<file path="config.mk">
export PLATFORM = ihp-sg13g2
export DESIGN_NAME = uart_tx_fifo
export DESIGN_NICKNAME = d
export VERILOG_FILES = /design/src/rtl/uart_pkg.sv /design/src/rtl/sync_fifo.sv /design/src/rtl/uart_tx_fifo.sv
export SDC_FILE = /design/constraint.sdc
export NUM_CORES = 1
export LEC_CHECK = 0
export ABC_AREA = 1
export ABC_CLOCK_PERIOD_IN_PS = 1200
export BUFFER_PORTS_ARGS = -buffer_cell sg13g2_buf_2
export CAP_MARGIN = 15
export CELL_PAD_IN_SITES_DETAIL_PLACEMENT = 1
export CELL_PAD_IN_SITES_GLOBAL_PLACEMENT = 1
export CORE_UTILIZATION = 43
export DETAILED_ROUTE_END_ITERATION = 7
export PLACE_DENSITY = 0.85
export SLEW_MARGIN = 20
export SYNTH_ARGS = -nofsm -noshare
export SYNTH_HDL_FRONTEND = slang
export SYNTH_SLANG_ARGS = --single-unit
</file>
<file path="constraint.sdc">
create_clock -name sys_clk_i -period 1.2 [get_ports sys_clk_i]
set_input_delay 0.18 -clock sys_clk_i [delete_from_list [all_inputs] [get_ports sys_clk_i]]
set_output_delay 0.18 -clock sys_clk_i [all_outputs]
set_load 0.01 [all_outputs]
</file>
<file path="src/rtl/uart_pkg.sv">
// ---------------------------------------------------------------------------
// uart_pkg
// Shared definitions for the UART transmitter slice.
//   tx_state_e  : serialiser FSM states (IDLE, START, DATA, PARITY, STOP)
//   PAR_*       : parity-mode encodings used by the PARITY parameter
//   parity_bit  : parity of a data word for a given parity mode
// ---------------------------------------------------------------------------
package uart_pkg;

    typedef enum logic [2:0] {
        ST_IDLE,
        ST_START,
        ST_DATA,
        ST_PARITY,
        ST_STOP
    } tx_state_e;

    localparam int PAR_NONE = 0;
    localparam int PAR_ODD  = 1;
    localparam int PAR_EVEN = 2;

    // Callers pass the data zero-extended to 8 bits; the padding zeros do
    // not change the XOR, so any width from 5 to 8 works.
    function automatic logic parity_bit(input logic [7:0] data, input int mode);
        logic even_par;
        even_par = ^data;
        if (mode == PAR_ODD) begin
            return ~even_par;
        end else if (mode == PAR_EVEN) begin
            return even_par;
        end
        return 1'b0;
    endfunction

endpackage

</file>
<file path="src/rtl/sync_fifo.sv">
// ---------------------------------------------------------------------------
// sync_fifo
// Single-clock FIFO with registered occupancy count.
// Ports:
//   clk, rst_n        : clock, asynchronous active-low reset
//   wr_en, wr_data    : push request and data (ignored while full)
//   rd_en, rd_data    : pop request (ignored while empty), head-of-queue data
//   full, empty       : status derived from the registered count
//   count             : current occupancy, 0..DEPTH
// ---------------------------------------------------------------------------
module sync_fifo #(
    parameter  int WIDTH = 8,
    parameter  int DEPTH = 4,
    localparam int PTR_W = $clog2(DEPTH),
    localparam int CNT_W = $clog2(DEPTH) + 1
) (
    input  logic             clk,
    input  logic             rst_n,
    input  logic             wr_en,
    input  logic [WIDTH-1:0] wr_data,
    input  logic             rd_en,
    output logic [WIDTH-1:0] rd_data,
    output logic             full,
    output logic             empty,
    output logic [CNT_W-1:0] count
);

    logic [PTR_W-1:0] wr_ptr_q, wr_ptr_d;
    logic [PTR_W-1:0] rd_ptr_q, rd_ptr_d;
    logic [CNT_W-1:0] count_q, count_d;
    logic [WIDTH-1:0] mem_q [DEPTH];
    logic             do_wr;
    logic             do_rd;

    // Full and empty come from the registered count, so a push in the same
    // cycle as a pop from a full FIFO is still refused.
    assign full    = (count_q == CNT_W'(DEPTH));
    assign empty   = (count_q == '0);
    assign count   = count_q;
    assign do_wr   = wr_en && !full;
    assign do_rd   = rd_en && !empty;
    assign rd_data = mem_q[rd_ptr_q];

    // DEPTH is a power of two, so the pointers wrap naturally.
    always_comb begin
        wr_ptr_d = wr_ptr_q;
        rd_ptr_d = rd_ptr_q;
        count_d  = count_q;
        if (do_wr) begin
            wr_ptr_d = wr_ptr_q + PTR_W'(1);
        end
        if (do_rd) begin
            rd_ptr_d = rd_ptr_q + PTR_W'(1);
        end
        case ({do_wr, do_rd})
            2'b10:   count_d = count_q + CNT_W'(1);
            2'b01:   count_d = count_q - CNT_W'(1);
            default: count_d = count_q;
        endcase
    end

    always_ff @(posedge clk or negedge rst_n) begin
        if (!rst_n) begin
            wr_ptr_q <= '0;
            rd_ptr_q <= '0;
            count_q  <= '0;
        end else begin
            wr_ptr_q <= wr_ptr_d;
            rd_ptr_q <= rd_ptr_d;
            count_q  <= count_d;
        end
    end

    // Storage needs no reset: an entry is only ever read after being written.
    always_ff @(posedge clk) begin
        if (do_wr) begin
            mem_q[wr_ptr_q] <= wr_data;
        end
    end

endmodule

</file>
<file path="src/rtl/uart_tx_fifo.sv">
// ---------------------------------------------------------------------------
// uart_tx_fifo
// UART transmitter with a small write FIFO in front of the serialiser.
// Ports:
//   sys_clk_i   : system clock, rising edge
//   rst         : asynchronous active-low reset
//   uart_wr_i   : write strobe, one word per high cycle
//   uart_dat_i  : write data (DATA_W bits)
//   baud_div_i  : bit period minus one, in clocks (latched per frame)
//   uart_tx     : registered serial line, idle high
//   uart_busy   : FIFO non-empty or a frame still on the line
//   uart_full   : FIFO full
//   fifo_count  : FIFO occupancy
//   uart_ovf    : sticky flag, set by a write while full, cleared by reset
// ---------------------------------------------------------------------------
module uart_tx_fifo
    import uart_pkg::*;
#(
    parameter  int DATA_W     = 8,
    parameter  int FIFO_DEPTH = 4,
    parameter  int PARITY     = 0,
    parameter  int STOP_BITS  = 1,
    localparam int CNT_W      = $clog2(FIFO_DEPTH) + 1
) (
    input  logic              sys_clk_i,
    input  logic              rst,
    input  logic              uart_wr_i,
    input  logic [DATA_W-1:0] uart_dat_i,
    input  logic [15:0]       baud_div_i,
    output logic              uart_tx,
    output logic              uart_busy,
    output logic              uart_full,
    output logic [CNT_W-1:0]  fifo_count,
    output logic              uart_ovf
);

    localparam logic [3:0] LAST_DATA = 4'(DATA_W - 1);
    localparam logic [3:0] LAST_STOP = 4'(STOP_BITS - 1);

    tx_state_e         state_q, state_d;
    logic [15:0]       cnt_q, cnt_d;
    logic [15:0]       div_q, div_d;
    logic [DATA_W-1:0] shreg_q, shreg_d;
    logic              par_q, par_d;
    logic [3:0]        bit_idx_q, bit_idx_d;
    logic              tx_q, tx_d;
    logic              active_q, active_d;
    logic              ovf_q, ovf_d;

    logic              bit_end;
    logic              load;
    logic              pop;
    logic              fifo_empty;
    logic              fifo_full;
    logic [DATA_W-1:0] fifo_rd_data;

    sync_fifo #(
        .WIDTH (DATA_W),
        .DEPTH (FIFO_DEPTH)
    ) u_fifo (
        .clk     (sys_clk_i),
        .rst_n   (rst),
        .wr_en   (uart_wr_i),
        .wr_data (uart_dat_i),
        .rd_en   (pop),
        .rd_data (fifo_rd_data),
        .full    (fifo_full),
        .empty   (fifo_empty),
        .count   (fifo_count)
    );

    // The last clock of every bit period is the one where the counter has
    // reached the divider latched at frame start.
    assign bit_end = (cnt_q == div_q);

    // Next-state logic for the serialiser. A new frame is loaded either from
    // IDLE or straight out of the final stop bit, so consecutive frames run
    // without an idle gap. Loading pops the FIFO head and captures the word,
    // its parity and the divider, which keeps a later divider change out of
    // the frame already in flight.
    always_comb begin
        state_d   = state_q;
        cnt_d     = cnt_q;
        div_d     = div_q;
        shreg_d   = shreg_q;
        par_d     = par_q;
        bit_idx_d = bit_idx_q;
        load      = 1'b0;

        if (state_q == ST_IDLE) begin
            cnt_d = '0;
        end else if (bit_end) begin
            cnt_d = '0;
        end else begin
            cnt_d = cnt_q + 16'd1;
        end

        unique case (state_q)
            ST_IDLE: begin
                if (!fifo_empty) begin
                    load = 1'b1;
                end
            end
            ST_START: begin
                if (bit_end) begin
                    state_d   = ST_DATA;
                    bit_idx_d = '0;
                end
            end
            ST_DATA: begin
                if (bit_end) begin
                    shreg_d = shreg_q >> 1;
                    if (bit_idx_q == LAST_DATA) begin
                        bit_idx_d = '0;
                        if (PARITY != PAR_NONE) begin
                            state_d = ST_PARITY;
                        end else begin
                            state_d = ST_STOP;
                        end
                    end else begin
                        bit_idx_d = bit_idx_q + 4'd1;
                    end
                end
            end
            ST_PARITY: begin
                if (bit_end) begin
                    state_d   = ST_STOP;
                    bit_idx_d = '0;
                end
            end
            ST_STOP: begin
                if (bit_end) begin
                    if (bit_idx_q == LAST_STOP) begin
                        if (!fifo_empty) begin
                            load = 1'b1;
                        end else begin
                            state_d = ST_IDLE;
                        end
                    end else begin
                        bit_idx_d = bit_idx_q + 4'd1;
                    end
                end
            end
            default: begin
                state_d = ST_IDLE;
            end
        endcase

        if (load) begin
            state_d   = ST_START;
            cnt_d     = '0;
            div_d     = baud_div_i;
            shreg_d   = fifo_rd_data;
            par_d     = parity_bit(8'(fifo_rd_data), PARITY);
            bit_idx_d = '0;
        end
    end

    assign pop = load;

    // The line is registered from the current state, so it trails the FSM
    // by one clock; this gives the two-edge write-to-start-bit latency.
    always_comb begin
        tx_d = 1'b1;
        unique case (state_q)
            ST_START:  tx_d = 1'b0;
            ST_DATA:   tx_d = shreg_q[0];
            ST_PARITY: tx_d = par_q;
            default:   tx_d = 1'b1;
        endcase
    end

    // active_q covers the extra clock the last stop bit spends on the line
    // after the FSM has already returned to IDLE.
    always_comb begin
        active_d = (state_q != ST_IDLE);
        ovf_d    = ovf_q | (uart_wr_i & fifo_full);
    end

    always_ff @(posedge sys_clk_i or negedge rst) begin
        if (!rst) begin
            state_q   <= ST_IDLE;
            cnt_q     <= '0;
            div_q     <= '0;
            shreg_q   <= '0;
            par_q     <= 1'b0;
            bit_idx_q <= '0;
            tx_q      <= 1'b1;
            active_q  <= 1'b0;
            ovf_q     <= 1'b0;
        end else begin
            state_q   <= state_d;
            cnt_q     <= cnt_d;
            div_q     <= div_d;
            shreg_q   <= shreg_d;
            par_q     <= par_d;
            bit_idx_q <= bit_idx_d;
            tx_q      <= tx_d;
            active_q  <= active_d;
            ovf_q     <= ovf_d;
        end
    end

    assign uart_tx   = tx_q;
    assign uart_full = fifo_full;
    assign uart_ovf  = ovf_q;
    assign uart_busy = !fifo_empty || (state_q != ST_IDLE) || active_q;

endmodule
</file>
# Word-level counts from Yosys, hierarchy flattened
# Memories as Yosys holds them, arrays and structs flattened.
# Cells that the tools add are included.
# word_totals
ff_bits,57
mem_bits_rw,32
in_bits,27
wordCells,87
mem_count,1
# mem_list
memory,depth,word_bits,read_ports,rd_ports_with_merged_regs,wr,line,source
u_fifo.mem_q,4,8,1,0,1,sync_fifo.sv:31,logic [WIDTH-1:0] mem_q [DEPTH];
# classes
add_sub_neg,6
eq_ne,19
n_mux,30
bitwise_logic,2
reduce_logical,18
# ops
cell,n
$mux W16,3
$mux W3,8
$mux W4,6
$mux W8,3
$ne A3 B2 Y1 const B,8
$add A16 B1 Y16 const B,1
$eq A16 B16 Y1,1
$pmux W3 S5,1
$pmux W4 S3,1
$reduce_and A8 Y1,1
$eq A3 B2 Y1 const B,2
$eq A3 B3 Y1 const B,2
$logic_not A3 Y1,2
$pmux W3 S2,1
$reduce_bool A2 Y1,3
$mux W1,5
$reduce_and A5 Y1,1
$add A2 B1 Y2 const B,2
$add A4 B1 Y4 const B,1
$eq A4 B3 Y1 const B,1
$logic_not A4 Y1,1
$pmux W1 S2,2
$reduce_bool A4 Y1,1
$add A3 B1 Y3 const B,1
14 further kinds,17

# Depth between registers and ports, before layout
# Gate-level depths: netlist (run 1).
# logic_depth
depth_word,8
ltp_mapped,13
mapped_depth_nobuf,12

# Modules after synthesis
# From an unflattened synthesis (run 1), not the netlist that was laid out.
# unflattened
cells_unflattened,471
hier_area_um2,7761.5
# modules_own_cells
module,n_inst,cells_each,area_per_inst_um2,seq_area_each_um2
uart_tx_fifo,1,268,4436.1,2449.4
sync_fifo,1,203,3325.5,1910.6

# Least setup slack after synthesis (run 1)
# Ideal clock, no wire load.
# synth_path
kind,reg-to-reg
from,register cnt_q[0]
to,register cnt_q[15]
setup_ns,0.119
t_arrival_ns,1.236
path_slack_ns,-0.155
path_stages_with_launch,10
n_path_buf,0
cell_sequence,dfrbpq_1 -> nand2_2 -> nor3_2 -> nand4_1 -> nor3_2 -> nand4_1 -> nor3_2 -> nand2_2 -> nand2_2 -> nor2b_2
# synth_via
elab_chain_len,4
# synth_rtl
item,line,source
from (decl),uart_tx_fifo.sv:41,"logic [15:0] cnt_q, cnt_d;"
from (signal assigned),uart_tx_fifo.sv:193,cnt_q <= cnt_d;
$add A16 B1 Y16 or $eq A16 B16 Y1 (tied branches),"uart_tx_fifo.sv:95, uart_tx_fifo.sv:74",
$mux W16 or $mux W1 (tied branches),"uart_tx_fifo.sv:92, uart_tx_fifo.sv:132",
$mux W16 or $pmux W1 S2 (tied branches),"uart_tx_fifo.sv:90, uart_tx_fifo.sv:98",
$mux W16 (*),uart_tx_fifo.sv:149,if (load) begin
net cnt_d[15],uart_tx_fifo.sv:41,
# Mark *: on every way through the listed nets, which the timed path passes. The rest lies on a longest branch.
# A chain may end at the register's enable or synchronous reset.

# Worst setup path in the final report (run 1)
# Same ends and word-level chain as after synthesis.

==> out/metrics.csv, run 1 <==
metric,value,unit
status,"complete, but fails checks",
violations,"fanout limit, setup timing",
antenna_left,0,
filler_cell_count,1147,
synth_cell_type_count,24,
routed_wirelength,22900,µm
drv_fanout,1,
die_area,28400,µm²
slowest_delay,0.22,ns
end_kind,register,
syn_area_per_cell,16.3,µm²
tightest_slew,0.350,ns
regArea,4380,µm²
synth.most_common_cell,dfrbpq_1,
setup.worst_path.class,reg -> reg,
rr_startpoint,cnt_q[0],
yosys-top-cells-area,"dfrbpq_1, o21ai_1, nand2_1",
hp-class,in -> reg,
htree_levels,4,
slew_viol_final,0,
root_buffer,buf_4,
total_leakage_power,393,nW
core,17100,µm²
std_cell_rows,34,
slew_headroom,0.860,
fin_crit_sh,1.29,
start_util,0.449,
final_core_util,0.622,
grt_pass1_wl,30900,µm
multi_input_comb_area,3120,µm²
synth_comb_area_leader,simple AND/OR/NAND/NOR gates,
cts_tree,done,
areaGrowthSynthToFinish,38.6,%
synth_area,7670,µm²
synth_seq_cells,89,
peakVddDrop,10.9,mV
clock_skew,0.0102,ns
dr.first_iter.drc_count,392,
r2r_setup_slack,-0.35,ns
grt_max_degree,17,
synthXorXnorAreaFrac,0.0341,
clock_latency,0.35,ns
hold_viol,0,
die_h,169,µm
crit_start,cnt_q[0],
wire_per_inst,32.6,µm
hpwl,11800,µm
crit_slowest_cell,nand4_1,
firstDrtPassIters,4,
grt.overflow.total,0,
crit_fanout,3,
fin_crit,1.55,ns
critPathRequiredTime,1.42,ns
antenna_found_initial,0,
metal3_length,7860,µm
vias,4437,
clock_sinks,89,
hp-start,baud_div_i[8],
die_w,169,µm
rsz0062_at_grt,true,
worst_ep_arrival_time,1.77,ns
postSynthCellCount,471,
synth-seq-area-share,0.569,
metal4_length,2360,µm
finalWorstSetupSlack,-0.349,ns
vias_per_cell,6.31,
drive_above_1_share,0.265,
setup_viol,53,
pwr_density_cell,1300,nW/µm²
yosys.area.top_type_share,0.569,
wirelength_metal2,12700,µm
final_cells,703,
port_buffers,33,
synth_top_area_cell,dfrbpq_1,
synth_warnings,1,
clock_path_buffers,2,
diodes,0,
path_clk_slew,0.04,ns
fmax,646,MHz
startpoint_type,register,
yosys-top-cells-count,"dfrbpq_1, nand2_1, o21ai_1",
cts_made_buffers,17,
synth-simple-area-share,0.177,
tapCellCount,0,
dp_cells,614,
drv_cap,0,
synth_compound_area_frac,0.126,
drc_errors,0,
crit_chain,"nand2_2, nor3_2, nand4_1, nor3_2, nand4_1, nor3_2, buf_1, nand2_2, nand2_2, nor2b_2",
grt_pass1_vias,4128,
synthMuxAreaShare,0.0331,
grtUsageTotal,0.0987,
synth_ff_type,dfrbpq_1,
num_io_pins,34,
nNetsFinal,717,
gp_congestion,0.462,
fin_setup_tns,-11.35,ns
[critical path, delay by kind of cell (launching register included)]
family                 cells  cell delay [ns]
buffers and inverters      1             0.11
flip-flops                 1             0.21
AND/OR/NAND/NOR            9             1.10
[where the power goes]
part	switching (W)	internal (W)
combinational	0.00279	0.00273
clock	0.000912	0.00110
sequential	0.000537	0.00570
total	0.00424	0.00953
[state kept, by name, summed over array words and instances, names as in the netlist]
register / count
u_fifo.mem_q: 32
cnt_q: 16
div_q: 16
shreg_q: 8
bit_idx_q: 4
state_q: 3
u_fifo.count: 3
u_fifo.rd_ptr_q: 2
u_fifo.wr_ptr_q: 2
active_q: 1
uart_ovf: 1
uart_tx: 1
[per-stage QoR]
stage	power, W	hold slack, ns	cell area (µm²)	setup slack, ns
2_1_floorplan	0.00834	0.261	7940	-0.132
3_3_place_gp	0.00930	0.275	8840	-0.0890
3_5_place_dp	0.00959	0.282	8840	-0.265
4_1_cts	0.0124	0.00571	10100	-0.169
5_1_grt	0.0144	-0.00545	10600	-0.452
6_report	0.0138	0.0301	10600	-0.349
[kinds of logic (layout without fill, tap and decap cells)]
logic type	after synthesis	after routing
and+or+nand+nor	167	167
other	1	32
AOI/OAI and AO/OA	103	103
DFF	89	89
buffers and inverters	79	280
muxes	14	14
xor gates and xnor gates	18	18
[repair_timing]
| action | in CTS | in global routing |
|---|---|---|
| gates cloned | 0 | 0 |
| pin swaps | 20 | 28 |
| setup endpoints to repair | 52 | 84 |
| hold buffers | 1 | 0 |
| hold endpoints to repair | 1 | 0 |
| resized for setup | 89 | 71 |
| setup buffers | 40 | 29 |
[area by class of cell]
cell class | instances | area share
Tie cell | 32 | 0.0219
Clock inverter | 7 | 0.00358
Multi-Input combinational cell | 302 | 0.293
Inverter | 61 | 0.0370
Sequential cell | 89 | 0.412
Clock buffer | 25 | 0.0423
Timing Repair Buffer | 187 | 0.189
[layer usage]
metal   up-vias  track usage  part of all wire
Metal1     2028            -                 -
Metal4        5      0.00931              0.10
Metal5        -            0            0.0012
Metal3      267        0.119              0.34
Metal2     2137        0.289              0.55
[worst paths after layout]
| check | to | cells after the start |
|---|---|---|
| max reg2reg | cnt_q[15] | 10 |
| max in group asynchronous | div_q[11] | 3 |
| min in group asynchronous | cnt_q[9] | 1 |
| min | div_q[8] | 2 |
| min reg2reg | u_fifo.mem_q[2][2] | 2 |
| max | cnt_q[15] | 10 |
[placed cells by master (no fill, tap or decap), drive strengths merged]
cell,count
or2,1
nand4,3
tiehi,32
o21ai,62
xnor2,11
a21o,4
nand2b,15
nor2,38
nor3,19
dfrbpq,89
a21oi,29
nand3,12
dlygate4sd3,1
and2,3
a22oi,8
mux2,14
buf,211
nand2,72
nor2b,4
xor2,7
inv,68
(Power assumes the default switching activity.)
==> run 2, diff against run 1 <==
--- a/config.mk
+++ b/config.mk
@@ -18,3 +18,4 @@
 export SYNTH_ARGS = -nofsm -noshare
 export SYNTH_HDL_FRONTEND = slang
 export SYNTH_SLANG_ARGS = --single-unit
+export TNS_END_PERCENT = 10
==> run 2 against run 1 <==
  * The flow still finishes with violations (fanout limit, setup timing)
  * First-iteration DRC count fell by 29%
  * Clock skew rose by 0.0016 ns
  * Worst setup slack improved by 0.043 ns
  * Sequential power about the same
  * Core utilization shrank 4.4 points
  * Design area is 7.0% lower
  * Clock power is 8% lower
  * Hold slack got worse by 0.0018 ns
  * Critical path depth is 3 higher
  * Critical path type unchanged
  * Critical endpoint is now shreg_q[1]
==> out/metrics.csv, run 2 (synthesis gave the netlist of run 1 again) <==
metric,value,unit,change
status,"complete, but fails checks",,unchanged
violations,"fanout limit, setup timing",,unchanged
std_cell_rows,34,,unchanged
port_buffers,33,,unchanged
die_area,28400,µm²,unchanged
slew_headroom,0.897,,was 0.860
peakVddDrop,16.5,mV,was 10.9 mV
firstDrtPassIters,5,,was 4
worst_ep_arrival_time,1.70,ns,was 1.77 ns
vias,4083,,was 4437
fmax,664,MHz,was 646 MHz
hold_viol,0,,unchanged
rsz0062_at_grt,true,,unchanged
cpLargestDelayFamily,simple AND/OR/NAND/NOR gates,,unchanged
largestRegisters,"u_fifo.mem_q: 32 flops, cnt_q: 16 flops, div_q: 16 flops",,unchanged
final_cell_mix,"buf_1, dfrbpq_1, o21ai_1",,unchanged
die_w,169,µm,unchanged
antenna_found_initial,0,,unchanged
largest_reg_flops,32,,unchanged
hp-class,in -> reg,,unchanged
routed_wirelength,19200,µm,was 22900 µm
grt.overflow.total,0,,unchanged
cts_made_buffers,17,,unchanged
power,0.0125,W,was 0.0138 W
startpoint_type,register,,unchanged
drv_fanout,1,,unchanged
grt_pass1_wl,28300,µm,was 30900 µm
final_core_util,0.578,,was 0.622
placed_area,8920,µm²,was 8840 µm²
areaGrowthSynthToFinish,28.8,%,was 38.6%
end_kind,register,,unchanged
wire_per_inst,28.7,µm,was 32.6 µm
filler_cell_count,1175,,was 1147
htree_levels,4,,unchanged
setup.worst_path.class,reg -> reg,,unchanged
design_area,9880,µm²,was 10600 µm²
crit_chain,"inv_1, a22oi_1, and2_1, nand2b_1, nor2_2, nand2_2, nand2_2, nand2_2, buf_8, buf_8, a21oi_2, a21oi_2, o21ai_1",,"was nand2_2, nor3_2, nand4_1, nor3_2, nand4_1, nor3_2, buf_1, nand2_2, nand2_2, nor2b_2"
crit_top_cell,nand2_2,,
wirelength_metal2,10600,µm,was 12700 µm
crit_slowest_cell,dfrbpq_2,,was nand4_1
gp_congestion,0.470,,was 0.462
regMostFlops,u_fifo.mem_q,,unchanged
grtUsageTotal,0.0882,,was 0.0987
clock_path_buffers,2,,unchanged
vias_per_cell,6.10,,was 6.31
fin_setup_tns,-9.83,ns,was -11.35 ns
slowest_delay,0.20,ns,was 0.22 ns
hpwl,11900,µm,was 11800 µm
clock_latency,0.35,ns,about the same
antenna_left,0,,unchanged
grt_max_degree,17,,unchanged
drv_cap,0,,unchanged
die_h,169,µm,unchanged
pwr_density_cell,1260,nW/µm²,was 1300 nW/µm²
finalWorstSetupSlack,-0.306,ns,was -0.349 ns
path_clk_slew,0.04,ns,about the same
crit_fanout,8,,was 3
grt_pass1_vias,4123,,was 4128
cts_tree,done,,unchanged
tightest_slew,0.259,ns,was 0.350 ns
metal4_length,1630,µm,was 2360 µm
metal3_length,6930,µm,was 7860 µm
final_common_cell,buf_1,,unchanged
hold-worst-slack,0.0284,ns,was 0.0301 ns
critPathBufInv,3,,was 1
fin_crit_sh,1.25,,was 1.29
start_util,0.449,,unchanged
slew_viol_final,0,,unchanged
dr.first_iter.drc_count,280,,was 392
critPathRequiredTime,1.39,ns,was 1.42 ns
drc_errors,0,,unchanged
fin_crit,1.51,ns,was 1.55 ns
tapCellCount,0,,unchanged
nNetsFinal,691,,was 717
setup_viol,51,,was 53
clock_skew,0.0117,ns,was 0.0102 ns
core,17100,µm²,unchanged
diodes,0,,unchanged
clock_sinks,89,,unchanged
root_buffer,buf_4,,unchanged
num_io_pins,34,,unchanged
drive_above_1_share,0.236,,was 0.265
total_leakage_power,431,nW,was 393 nW
==> run 2: cell type report <==
class	count	area (µm²)	share of cell area
Clock buffer	17	392	0.0397
Clock inverter	7	38.1	0.00386
Inverter	61	354	0.0358
Multi-Input combinational cell	302	2990	0.303
Sequential cell	89	4390	0.444
Tie cell	32	232	0.0235
Timing Repair Buffer	161	1490	0.151
==> run 2: path summary, 6_finish.rpt <==
check | depth (start not counted) | slack, ns | from | end
max | 13 | -0.31 | cnt_q[15] | shreg_q[1]
min | 3 | 0.03 | baud_div_i[3] | div_q[3]
max reg2reg | 13 | -0.31 | cnt_q[15] | shreg_q[1]
min reg2reg | 2 | 0.29 | u_fifo.mem_q[0][6] | u_fifo.mem_q[0][6]
max in group asynchronous | 3 | 0.73 | rst | shreg_q[6]
min in group asynchronous | 1 | 0.10 | rst | div_q[8]
==> run 2: where the power goes <==
group / total [W] / internal, W / switching, W
Clock: 0.00185 / 0.00102 / 0.000826
Combinational: 0.00444 / 0.00202 / 0.00242
Sequential: 0.00621 / 0.00571 / 0.000505
==> run 2: repair_timing <==
action,CTS,global route
pin swaps,15,5
setup buffers,19,7
resized for setup,48,40
setup endpoints to repair,77,84
hold buffers,0,2
hold endpoints to repair,0,2
==> run 2: per-layer routing <==
layer / global-route usage / vias to the layer above / part of all wire
Metal5: 0 / - / 0
Metal2: 0.250 / 1929 / 0.55
Metal4: 0.00530 / 2 / 0.085
Metal3: 0.115 / 191 / 0.36
Metal1: - / 1961 / -
==> run 2: worst reg2reg max path, delay by kind of cell (launching register included) <==
family	cells	stage delay, ns
AO/OA/AOI/OAI	4	0.35
buffers and inverters	3	0.27
flip-flops	1	0.20
AND/OR/NAND/NOR	6	0.54
==> run 2: through the flow <==
stage	setup WS, ns	std cells
2_1_floorplan	-0.132	502
3_3_place_gp	-0.110	621
3_5_place_dp	-0.204	621
4_1_cts	-0.163	664
5_1_grt	-0.442	669
6_report	-0.306	669
==> run 3, diff against run 2 <==
--- a/config.mk
+++ b/config.mk
@@ -5,15 +5,15 @@
 export SDC_FILE = /design/constraint.sdc
 export NUM_CORES = 1
 export LEC_CHECK = 0
-export ABC_AREA = 1
+export ABC_AREA = 0
 export ABC_CLOCK_PERIOD_IN_PS = 1200
 export BUFFER_PORTS_ARGS = -buffer_cell sg13g2_buf_2
 export CAP_MARGIN = 15
 export CELL_PAD_IN_SITES_DETAIL_PLACEMENT = 1
 export CELL_PAD_IN_SITES_GLOBAL_PLACEMENT = 1
-export CORE_UTILIZATION = 43
+export CORE_UTILIZATION = 45
 export DETAILED_ROUTE_END_ITERATION = 7
-export PLACE_DENSITY = 0.85
+export PLACE_DENSITY = 0.84
 export SLEW_MARGIN = 20
 export SYNTH_ARGS = -nofsm -noshare
 export SYNTH_HDL_FRONTEND = slang
==> run 3 against run 2 <==
  * The run still ends with fanout limit, setup timing unresolved
  * Core utilization shrank 0.45 points
  * Largest cell class unchanged
  * Count of clock-buffer cells in the layout is the same
  * Design area shrank 2.2%
  * Clock power shrank 2%
  * Global-route usage shrank 0.84 points
  * Critical path type unchanged
  * Sequential power grew 0.6%
  * Die area shrank 2.4%
  * Sequential cell count is the same
==> out/metrics.csv, run 3 <==
metric,value,unit,change
clock_skew,0.00755,ns,was 0.0117 ns
yosys-top-cells-count,"dfrbpq_1, mux2_1, nor2_1, xor2_1",,"was dfrbpq_1, nand2_1, o21ai_1"
wire_per_inst,33.4,µm,was 28.7 µm
antenna_found_initial,0,,unchanged
tightest_slew,0.276,ns,was 0.259 ns
fin_crit_sh,1.27,,was 1.25
synth_comb_area_leader,multiplexers,,was simple AND/OR/NAND/NOR gates
hpwl,10900,µm,was 11900 µm
areaGrowthSynthToFinish,24.2,%,was 28.8%
drc_errors,0,,unchanged
rsz0062_at_grt,true,,unchanged
yosys.area.top_type_share,0.561,,was 0.569
crit_fanout,7,,was 8
grt_pass1_vias,3481,,was 4123
fin_crit,1.53,ns,was 1.51 ns
drive_above_1_share,0.209,,was 0.236
pwr-share-clk,0.164,,was 0.148
critPathRequiredTime,1.42,ns,was 1.39 ns
postSynthCellCount,345,,was 471
synth-seq-area-share,0.561,,was 0.569
start_util,0.462,,was 0.449
grt_max_degree,17,,unchanged
worst_ep_arrival_time,1.74,ns,was 1.70 ns
num_io_pins,34,,unchanged
gp_congestion,0.467,,was 0.470
pwr_density_cell,1140,nW/µm²,was 1260 nW/µm²
finalWorstSetupSlack,-0.326,ns,was -0.306 ns
synth_compound_area_frac,0.0438,,was 0.126
switching_power,0.00262,W,was 0.00375 W
total_leakage_power,459,nW,was 431 nW
largestRegisters,"u_fifo.mem_q: 32 flops, cnt_q: 16 flops, div_q: 16 flops",,unchanged
violations,"fanout limit, setup timing",,unchanged
wirelength_metal2,10000,µm,was 10600 µm
p_int,0.00836,W,was 0.00875 W
routed_wirelength,17600,µm,was 19200 µm
metal4_length,1140,µm,was 1630 µm
antenna_left,0,,unchanged
place_ws,-0.276,ns,was -0.204 ns
synth_cell_type_count,34,,was 24
path_clk_slew,0.04,ns,about the same
slew_viol_final,0,,unchanged
hp-class,in -> reg,,unchanged
vias,3367,,was 4083
switching_share,0.239,,was 0.300
power,0.0110,W,was 0.0125 W
startpoint_type,register,,unchanged
fmax,655,MHz,was 664 MHz
drv_cap,0,,unchanged
syn_area_per_cell,22.5,µm²,was 16.3 µm²
grt.overflow.total,0,,unchanged
core,16800,µm²,was 17100 µm²
final_cell_mix,"dfrbpq_1, buf_1, mux2_1",,"was buf_1, dfrbpq_1, o21ai_1"
die_w,166,µm,was 169 µm
final_common_cell,dfrbpq_1,,was buf_1
diodes,0,,unchanged
die_area,27700,µm²,was 28400 µm²
firstDrtPassIters,4,,was 5
grt_pass1_wl,24900,µm,was 28300 µm
slew_headroom,0.890,,was 0.897
drv_fanout,1,,unchanged
synth_top_area_cell,dfrbpq_1,,unchanged
clock_latency,0.34,ns,was 0.35 ns
grtUsageTotal,0.0798,,was 0.0882
largest_reg_flops,32,,unchanged
hold_viol,0,,unchanged
yosys-top-cells-area,"dfrbpq_1, mux2_1, xor2_1",,"was dfrbpq_1, o21ai_1, nand2_1"
clock_sinks,89,,unchanged
std_cell_rows,34,,unchanged
htree_levels,4,,unchanged
regMostFlops,u_fifo.mem_q,,unchanged
status,"complete, but fails checks",,unchanged
clock_path_buffers,2,,unchanged
synth_ff_type,dfrbpq_1,,unchanged
dr.first_iter.drc_count,227,,was 280
synth-simple-area-share,0.107,,was 0.177
tapCellCount,0,,unchanged
metal3_length,6380,µm,was 6930 µm
die_h,166,µm,was 169 µm
synthXorXnorAreaFrac,0.0690,,was 0.0341
hold-worst-slack,0.0323,ns,was 0.0284 ns
setup.worst_path.class,reg -> reg,,unchanged
synthMuxAreaShare,0.186,,was 0.0331
nNetsFinal,549,,was 691
peakVddDrop,8.76,mV,was 16.5 mV
combinationalPowerShare,0.266,,was 0.355
setup_viol,53,,was 51
synth.most_common_cell,dfrbpq_1,,unchanged
synth_seq_cells,89,,unchanged
vias_per_cell,6.39,,was 6.10
synth_area,7780,µm²,was 7670 µm²
end_kind,register,,unchanged
port_buffers,33,,unchanged
cts_made_buffers,17,,unchanged
synth_warnings,1,,unchanged
cts_tree,done,,unchanged
sequentialPowerShare,0.569,,was 0.497
root_buffer,buf_4,,unchanged
-- run 3: kinds of logic (layout without fill, tap and decap cells) --
logic type / Yosys count / after routing
xor gates and xnor gates: 37 / 37
AOI/OAI and AO/OA: 33 / 33
buffers and inverters: 25 / 176
other: 1 / 32
DFF: 89 / 89
and+or+nand+nor: 89 / 89
muxes: 71 / 71
-- run 3: power by group through the flow --
stage                     Combinational [W]  Sequential (W)  Clock [W]
after global placement              0.00248         0.00616          0
final                               0.00292         0.00625    0.00181
after detailed placement            0.00261         0.00624          0
after CTS                           0.00273         0.00622    0.00181
after floorplan                     0.00180         0.00608          0
after global routing                0.00316         0.00633    0.00196
-- run 3: final cells by class --
| cell class | count | area (µm²) |
|---|---|---|
| clock inverters | 7 | 38.1 |
| tie cells | 32 | 232 |
| fillers | 1043 | 7180 |
| multi-input cells | 230 | 3230 |
| inverters | 11 | 59.9 |
| repair buffers | 141 | 1340 |
| flip-flops and latches | 89 | 4370 |
| clock buffers | 17 | 392 |
-- run 3: worst paths after layout --
| kind | from | endpoint | slack, ns | depth (start not counted) |
|---|---|---|---|---|
| setup / recovery | div_q[10] | div_q[2] | -0.33 | 8 |
| hold / removal | baud_div_i[6] | div_q[6] | 0.03 | 2 |
| setup reg to reg | div_q[10] | div_q[2] | -0.33 | 8 |
| hold reg to reg | uart_ovf | uart_ovf | 0.29 | 1 |
| max in group asynchronous | rst | div_q[2] | 0.70 | 3 |
| min in group asynchronous | rst | shreg_q[2] | 0.08 | 1 |
-- run 3: metal layers --
layer,part of all wire,GRT usage
Metal5,0.00028,0
Metal4,0.065,0.00229
Metal3,0.36,0.104
Metal2,0.57,0.229
-- run 3: stage by stage --
stage | TNS [ns] | util | cells | cell area [µm²]
2_1_floorplan | -1.47 | - | 376 | 8010
5_1_grt | -16.87 | 0.574 | 527 | 9660
3_3_place_gp | -7.30 | 0.528 | 490 | 8900
6_report | -13.63 | 0.574 | 527 | 9660
4_1_cts | -8.52 | 0.560 | 518 | 9440
3_5_place_dp | -8.88 | 0.528 | 490 | 8900
-- run 3: timing repair --
| item | CTS | global route |
|---|---|---|
| endpoints found under the setup margin | 53 | 58 |
| hold endpoints to repair | 0 | 8 |
| hold buffers | 0 | 8 |
| gates resized for setup | 18 | 19 |
| setup buffers | 4 | 1 |
| pin swaps | 12 | 10 |
-- run 3: worst max-delay path, stage by stage (launching register included) --
cell      delay (ns)
dfrbpq_1        0.20
xor2_1          0.12
nor4_2          0.20
buf_1           0.11
nand4_1         0.14
buf_2           0.13
a21oi_2         0.14
buf_4           0.18
mux2_1          0.18
